--- src/rtl/load_store_unit.sv ---
// MEM-stage load/store initiator: word-aligned memory port, sub-word stores via read-modify-write.
// Optional MISALIGN_TRAP_EN suppresses misaligned half/word accesses and pulses 'misaligned'.
module load_store_unit #(
    parameter int ADDR_W = 32
) (
    input  logic              clk,
    input  logic              reset,
    input  logic              req_valid,
    input  logic              req_wr,
    input  logic [1:0]        req_size,
    input  logic              req_signed,
    input  logic [ADDR_W-1:0] req_addr,
    input  logic [31:0]       req_wdata,
    output logic              stall,
    output logic [31:0]       load_data,
    output logic              load_valid,
    output logic              misaligned,
    output logic [ADDR_W-1:0] mem_addr,
    output logic              mem_rd,
    output logic              mem_wr,
    output logic [31:0]       mem_wdata,
    input  logic [31:0]       mem_rdata
);

    typedef enum logic {IDLE, RMW_WR} state_t;

    state_t state, state_next;

    logic              is_byte, is_half, is_word;
    logic              req_misaligned;
    logic              req_live, accept;
    logic              do_load, do_store_word, do_store_sub, do_trap;
    logic [4:0]        lane_shift;
    logic [31:0]       lane_rdata, load_ext;
    logic [31:0]       lane_mask, lane_wdata;
    logic [ADDR_W-1:0] word_addr;

    logic [31:0]       rmw_old, rmw_mask, rmw_data;
    logic [ADDR_W-1:0] rmw_addr;

    assign is_byte   = (req_size == 2'b00);
    assign is_half   = (req_size == 2'b01);
    assign is_word   = req_size[1];
    assign word_addr = {req_addr[ADDR_W-1:2], 2'b00};

`ifdef MISALIGN_TRAP_EN
    assign req_misaligned = (is_half && req_addr[0]) || (is_word && (req_addr[1:0] != 2'b00));
`else
    assign req_misaligned = 1'b0;
`endif

    assign req_live      = (state == IDLE) && req_valid && !reset;
    assign accept        = req_live && !req_misaligned;
    assign do_trap       = req_live && req_misaligned;
    assign do_load       = accept && !req_wr;
    assign do_store_word = accept && req_wr && is_word;
    assign do_store_sub  = accept && req_wr && !is_word;

    // Half lanes follow addr[1] only, byte lanes follow addr[1:0]; words always use lane 0.
    assign lane_shift = is_word ? 5'd0 :
                        is_half ? {req_addr[1], 4'b0000} : {req_addr[1:0], 3'b000};

    assign lane_rdata = mem_rdata >> lane_shift;

    always_comb begin
        load_ext = mem_rdata;
        if (is_byte)
            load_ext = {{24{req_signed & lane_rdata[7]}}, lane_rdata[7:0]};
        else if (is_half)
            load_ext = {{16{req_signed & lane_rdata[15]}}, lane_rdata[15:0]};
    end

    assign lane_mask  = (is_half ? 32'h0000_FFFF : 32'h0000_00FF) << lane_shift;
    assign lane_wdata = (req_wdata & (is_half ? 32'h0000_FFFF : 32'h0000_00FF)) << lane_shift;

    always_comb begin
        state_next = state;
        stall      = 1'b0;
        mem_rd     = 1'b0;
        mem_wr     = 1'b0;
        mem_addr   = word_addr;
        mem_wdata  = req_wdata;
        case (state)
            IDLE: begin
                if (do_load)
                    mem_rd = 1'b1;
                if (do_store_word)
                    mem_wr = 1'b1;
                if (do_store_sub) begin
                    mem_rd     = 1'b1;
                    stall      = 1'b1;
                    state_next = RMW_WR;
                end
            end
            RMW_WR: begin
                // Gating with reset aborts the write so the memory word stays intact.
                mem_wr     = !reset;
                mem_addr   = rmw_addr;
                mem_wdata  = (rmw_old & ~rmw_mask) | (rmw_data & rmw_mask);
                state_next = IDLE;
            end
            default: state_next = IDLE;
        endcase
    end

    always_ff @(posedge clk) begin
        if (reset) begin
            state      <= IDLE;
            load_data  <= 32'd0;
            load_valid <= 1'b0;
            misaligned <= 1'b0;
            rmw_old    <= 32'd0;
            rmw_mask   <= 32'd0;
            rmw_data   <= 32'd0;
            rmw_addr   <= '0;
        end else begin
            state      <= state_next;
            load_valid <= do_load;
            misaligned <= do_trap;
            if (do_load)
                load_data <= load_ext;
            if (do_store_sub) begin
                rmw_old  <= mem_rdata;
                rmw_mask <= lane_mask;
                rmw_data <= lane_wdata;
                rmw_addr <= word_addr;
            end
        end
    end

endmodule

--- config.mk ---
export PLATFORM = ihp-sg13g2
export DESIGN_NAME = load_store_unit
export DESIGN_NICKNAME = d
export VERILOG_FILES = /design/src/rtl/load_store_unit.sv
export SDC_FILE = /design/constraint.sdc
export NUM_CORES = 1
export LEC_CHECK = 0
export BUFFER_PORTS_ARGS = -buffer_cell sg13g2_buf_2
export CELL_PAD_IN_SITES_DETAIL_PLACEMENT = 1
export CELL_PAD_IN_SITES_GLOBAL_PLACEMENT = 1
export CORE_MARGIN = 20
export CORE_UTILIZATION = 38
export CTS_CLUSTER_DIAMETER = 100
export DETAILED_ROUTE_END_ITERATION = 10
export PLACE_DENSITY_LB_ADDON = 0.1
export SYNTH_ARGS = -nofsm -noshare
export SYNTH_HDL_FRONTEND = slang
export SYNTH_SLANG_ARGS = --single-unit
--- constraint.sdc ---
create_clock -name clk -period 1.3 [get_ports clk]
set_input_delay 0.195 -clock clk [delete_from_list [all_inputs] [get_ports clk]]
set_output_delay 0.195 -clock clk [all_outputs]
set_load 0.05 [all_outputs]
==> flow_summary.toml, run 1 <==
[worst_setup_path]
crit_chain = "buf_8 > buf_16 > buf_16 > buf_16 > nor2_2 > a21oi_2 > buf_8"
critical_path_required_ns = 1.11
slowest_stage = "dfrbpq_2"
critPathKind = "flop to output port"
cp_num_buf_inv = 5
critPathMostFrequentCell = "buf_16"
cp-start-kind = "flop"
reg2reg_from = "state"
crit_family = "buffers and inverters"
end_kind = "output port"
crit_fanout = 7
timing.critical_path.slowest_cell_delay_ns = 0.20
startpoint = "state"
arrival_ns = 1.14

[global_route]
grt_start_max_net_pins = 17
grt_usage = 0.104
grt_antenna_before_repair = 0
grt_pass1_wl_mm = 57.7
grt_pass1_vias = 7826
grt-ovfl-total = 0

[timing]
grt_setup_unrepaired = "yes"
max_slew.worst_pin.slew_ns = 0.213
slew_violations = 0
layout_setup_ws_ns = -0.0352
finalHoldViolCount = 0
setup_viol = 31
fanout_violations = 1
tns_ns = -0.343
skew_ns = 0.00795
final.min_clock_period_ns = 1.34
max_freq_ghz = 0.749
period_share = 1.03
slew-limit-headroom = 0.915

[place]
port-buffer-count = 200
place.gp.congestion = 0.567
placed_cell_area_um2 = 16000
pre_cts_slack_ns = -0.0214
hpwl_mm = 29.4

[synth]
postSynthCellCount = 816
synth_seq_area_share = 0.510
avgSynthCellArea_um2 = 15.5
synth_seq_cells = 132
yosys_warnings = 1
syn-cell-area_um2 = 12700
netlist-cell-type-count = 31

[clock_network]
cts_max_level = 5
cts_tree = "built"
cts-root-buf = "buf_8"
cts_made_buffers = 49
clock-sinks = 132
clk_pin_slew_worst_paths_ns = 0.03
cts_max_path_buffers = 3
clock_latency_ns = 0.37

[routing]
metal4_length_um = 456
avgRoutedWirePerCell_um = 30.1
vias = 7150
first_pass_iters = 4
drc_errors = 0
vias_per_cell = 5.47
routedLengthmetal2_mm = 20.7
drt-total-wl_mm = 39.3
dr.first_iter.drc_count = 265
antenna_left = 0
metal3_length_mm = 18.2

[status]
violations = "max-fanout violations, negative setup slack"
status = "finished with violations"

[floorplan]
die_area_um2 = 49600
start_util = 0.391
die_y_um = 223
tap_cells = 0
die_x_um = 223
ios = 204
core-area_um2 = 32400
placementRows = 47

[finish]
nets = 1409
layout_commonest_cell = "buf_2"
drive_gt1_frac = 0.318
syn_to_final_growth_pct = 58.5
layout_common_cells = "buf_2, nand2_1, tiehi"
fin_area_um2 = 20100
antennaDiodeCount = 0
fin_util = 0.621

[hold_path]
worstHoldStart = "mem_rdata[2]"
hold_path_class = "input pin to flop"

[power]
combPwrFrac = 0.117
switching_power_mw = 2.41
total_power_mw = 12.3
clockPowerShare = 0.422
max-vdd-ir-drop_v = 0.0245
p_leak_nw = 817
cellPowerDensity_nw_per_um2 = 612
switching_share = 0.196
power.internal_mw = 9.90
seq_power_share = 0.461

[flow_run]
maxCapViolations = 0
stage by stage:
stage / cells / hold WS [ns]
floorplan: 949 / 0.276
global placement: 1201 / 0.274
detailed placement: 1202 / 0.283
CTS: 1299 / 0.0000485
global route: 1308 / -0.00304
finish: 1308 / 0.0203
flip-flops by register name, indices dropped and copies added (netlist names):
signal	count
load_data	32
rmw_data	32
rmw_old	32
rmw_addr	30
rmw_mask	4
load_valid	1
state	1
final timing paths:
| path | to | slack (ns) | cells after the start |
|---|---|---|---|
| max | mem_wdata[20] | -0.04 | 7 |
| min | rmw_old[2] | 0.02 | 3 |
| max reg2reg | rmw_data[16] | 0.07 | 10 |
| min reg2reg | load_data[3] | 0.29 | 2 |
cell families (layout without fill, tap and decap cells):
group	Yosys count	in the layout	share of synthesized area
multiplexers	38	38	0.0544
AND/OR/NAND/NOR	316	316	0.193
flip-flops	132	132	0.510
other	2	135	0.00114
AO/OA/AOI/OAI	221	221	0.177
buffers and inverters	107	466	0.0645
area by class of cell:
| type | count | area (um^2) |
|---|---|---|
| fillers | 2098 | 12300 |
| inverters | 33 | 189 |
| repair buffers | 380 | 5220 |
| tie cells | 135 | 980 |
| multi-input cells | 575 | 5720 |
| clock inverters | 4 | 21.8 |
| clock buffers | 49 | 1500 |
| flip-flops and latches | 132 | 6470 |
power groups by stage:
stage	sequential [mW]	clock (mW)	combinational, mW
floorplan	5.78	0	0.582
global placement	5.71	0	1.10
detailed placement	5.71	0	1.11
CTS	5.67	5.23	1.38
global route	5.68	5.44	1.54
finish	5.67	5.19	1.44
synthesized netlist by cell type:
master      n  share of area
nand2_1   162          0.093
a21oi_1   140           0.10
dfrbpq_1  132           0.51
nor2_1     89          0.051
buf_1      65          0.037
mux2_1     38          0.054
a221oi_1   33          0.038
a22oi_1    33          0.028
nor2b_1    33          0.024
inv_1      30          0.013
o21ai_1    14          0.010
nand3_1    10         0.0072
nor3_1      8         0.0057
buf_2       5         0.0036
buf_8       3         0.0056
inv_2       3         0.0017
and2_1      2         0.0014
nand4_1     2         0.0017
nor4_1      2         0.0017
a21oi_2     1         0.0011
and3_1      1         0.0010
and4_1      1         0.0011
buf_16      1         0.0036
nand2_2     1        0.00086
nand2b_2    1         0.0011
nand3b_1    1         0.0010
nor2b_2     1         0.0010
or2_1       1        0.00072
or3_1       1         0.0010
tiehi       1        0.00057
tielo       1        0.00057
worst min-delay path, delay by kind of cell:
family	cells	cell delay, ns
AOI/OAI and AO/OA	1	0.05
buffers and inverters	1	0.07
and+or+nand+nor	1	0.04
what timing repair did:
action / in CTS / in global routing
endpoints found under the setup margin: 60 / 169
setup buffers: 22 / 10
hold endpoints to repair: 24 / 4
hold buffers: 24 / 4
pin swaps: 10 / 9
resized for setup: 221 / 61
layer usage:
metal / up-vias / global-route usage / part of all wire
Metal5: - / 0 / 0
Metal4: 0 / 0.00152 / 0.012
Metal3: 83 / 0.173 / 0.46
Metal2: 3319 / 0.250 / 0.53
Metal1: 3748 / - / -
Note: power is estimated with default switching activity, not from simulation.
==> run 2: changes to the inputs <==
Settings changed: REMOVE_ABC_BUFFERS set to 1.
==> run 2 against run 1 <==
The flow still finishes with violations (max-fanout violations, negative setup slack). Utilization down 1.5 points. First-iteration DRC count down 12%. Critical path depth unchanged. Global-route usage down 0.37 points. Worst setup slack better by 0.0016 ns. Non-clock buffer count down 16. Die area unchanged. Register-to-register slack better by 0.03 ns. Maximum frequency up 0.12%. Clock-buffer cell count unchanged. Worst hold slack better by 0.0038 ns. Power down 0.65%. Highest routed layer unchanged.
==> flow_summary.toml, run 2 (synthesis results as in run 1) <==
[timing]
skew_ns = 0.00736
tns_ns = -0.0785
grt_setup_unrepaired = "yes"
final.min_clock_period_ns = 1.33
fanout_violations = 1
slew_violations = 0
max_freq_ghz = 0.750
hold_slack_ns = 0.0241
layout_setup_ws_ns = -0.0336
setup_viol = 10
finalHoldViolCount = 0
slew-limit-headroom = 0.898
max_slew.worst_pin.slew_ns = 0.255
period_share = 1.03

[flow_run]
maxCapViolations = 0

[status]
violations = "max-fanout violations, negative setup slack"
status = "finished with violations"

[finish]
fin_util = 0.606
register_area_um2 = 6470
antennaDiodeCount = 0
finalNonFillerCells = 1292
nFillCells = 2146
reg_top3 = "load_data (32), rmw_data (32), rmw_old (32)"
layout_commonest_cell = "buf_2"
layout_common_cells = "buf_2, nand2_1, tiehi"
syn_to_final_growth_pct = 54.8
nets = 1393
multi_input_area_um2 = 5680
drive_gt1_frac = 0.306

[worst_setup_path]
crit_fanout = 8
r2r_cells = 10
critical_path_required_ns = 1.11
cp-start-kind = "flop"
arrival_ns = 1.14
critPathKind = "flop to output port"
end_kind = "output port"

[hold_path]
whs_path_depth = 3
hold_path_class = "input pin to flop"

[routing]
vias = 6987
drt-total-wl_mm = 37.8
first_pass_iters = 4
antenna_left = 0
vias_per_cell = 5.41
avgRoutedWirePerCell_um = 29.2
dr.first_iter.drc_count = 234
drc_errors = 0

[power]
p_leak_nw = 829
max-vdd-ir-drop_v = 0.0225
cellPowerDensity_nw_per_um2 = 623

[global_route]
grt_pass1_wl_mm = 55.8
grt-ovfl-total = 0
grt_antenna_before_repair = 0
grt_pass1_vias = 7665
grt_usage = 0.100
grt_start_max_net_pins = 17

[place]
dp.cells = 1195
port-buffer-count = 200
place.gp.congestion = 0.540
hpwl_mm = 29.0
pre_cts_slack_ns = -0.0560

[clock_network]
cts-root-buf = "buf_8"
cts_made_buffers = 49
clock-sinks = 132
clock_latency_ns = 0.37
clk_pin_slew_worst_paths_ns = 0.02
cts_max_level = 5
cts_max_path_buffers = 3
cts_tree = "built"

[floorplan]
start_util = 0.391
placementRows = 47
core-area_um2 = 32400
die_y_um = 223
die_x_um = 223
tap_cells = 0
ios = 204
die_area_um2 = 49600
run 2: cell count changes in the layout (fill, tap and decap cells not counted), moves of 2 or more:
cell | before | now
nor2_2 | 28 | 21
nor2_1 | 61 | 68
buf_1 | 69 | 63
buf_2 | 166 | 162
buf_16 | 33 | 25
buf_4 | 41 | 46
a21oi_2 | 42 | 39
a21oi_1 | 99 | 102
buf_8 | 92 | 90
run 2: per-stage QoR:
stage,cell area [um^2],total power [mW]
4_1_cts,19000,12.2
3_5_place_dp,16000,6.82
5_1_grt,19600,12.6
2_1_floorplan,13000,6.30
6_report,19600,12.2
3_3_place_gp,16000,6.81
run 2: final timing paths:
path | from | endpoint | slack (ns)
min reg2reg | load_data[3] | load_data[3] | 0.29
max | state | mem_wdata[11] | -0.03
min | req_addr[19] | rmw_addr[19] | 0.02
max reg2reg | state | rmw_old[20] | 0.10
run 2: area by class of cell:
class,instances,area share
Tie cell,135,0.0499
Timing Repair Buffer,364,0.244
Clock inverter,4,0.00111
Inverter,33,0.00961
Sequential cell,132,0.330
Multi-Input combinational cell,575,0.289
Clock buffer,49,0.0766
run 2: critical path, stage by stage (launching register included):
cell and delay [ns]:
dfrbpq_2 0.21, buf_16 0.10, buf_16 0.08, buf_16 0.07, buf_16 0.07, nor2_2 0.03, a21oi_2 0.09, buf_8 0.11
run 2: metal layers:
metal,vias up,wire [um],global-route usage
Metal2,3204,20700,0.249
Metal3,70,16400,0.157
Metal4,0,739,0.00537
Metal1,3713,-,-
Metal5,-,0,0
run 2: timing repair:
action | in CTS | in global routing
gates resized for setup | 169 | 80
hold buffers | 27 | 0
endpoints found under the hold margin | 27 | 0
setup buffers | 9 | 8
setup endpoints to repair | 64 | 125
pin swaps | 2 | 2
run 2: where the power goes:
part	switching [mW]	internal (mW)	total [mW]
Sequential	0.0364	5.63	5.67
Combinational	0.811	0.579	1.39
Clock	1.52	3.65	5.17
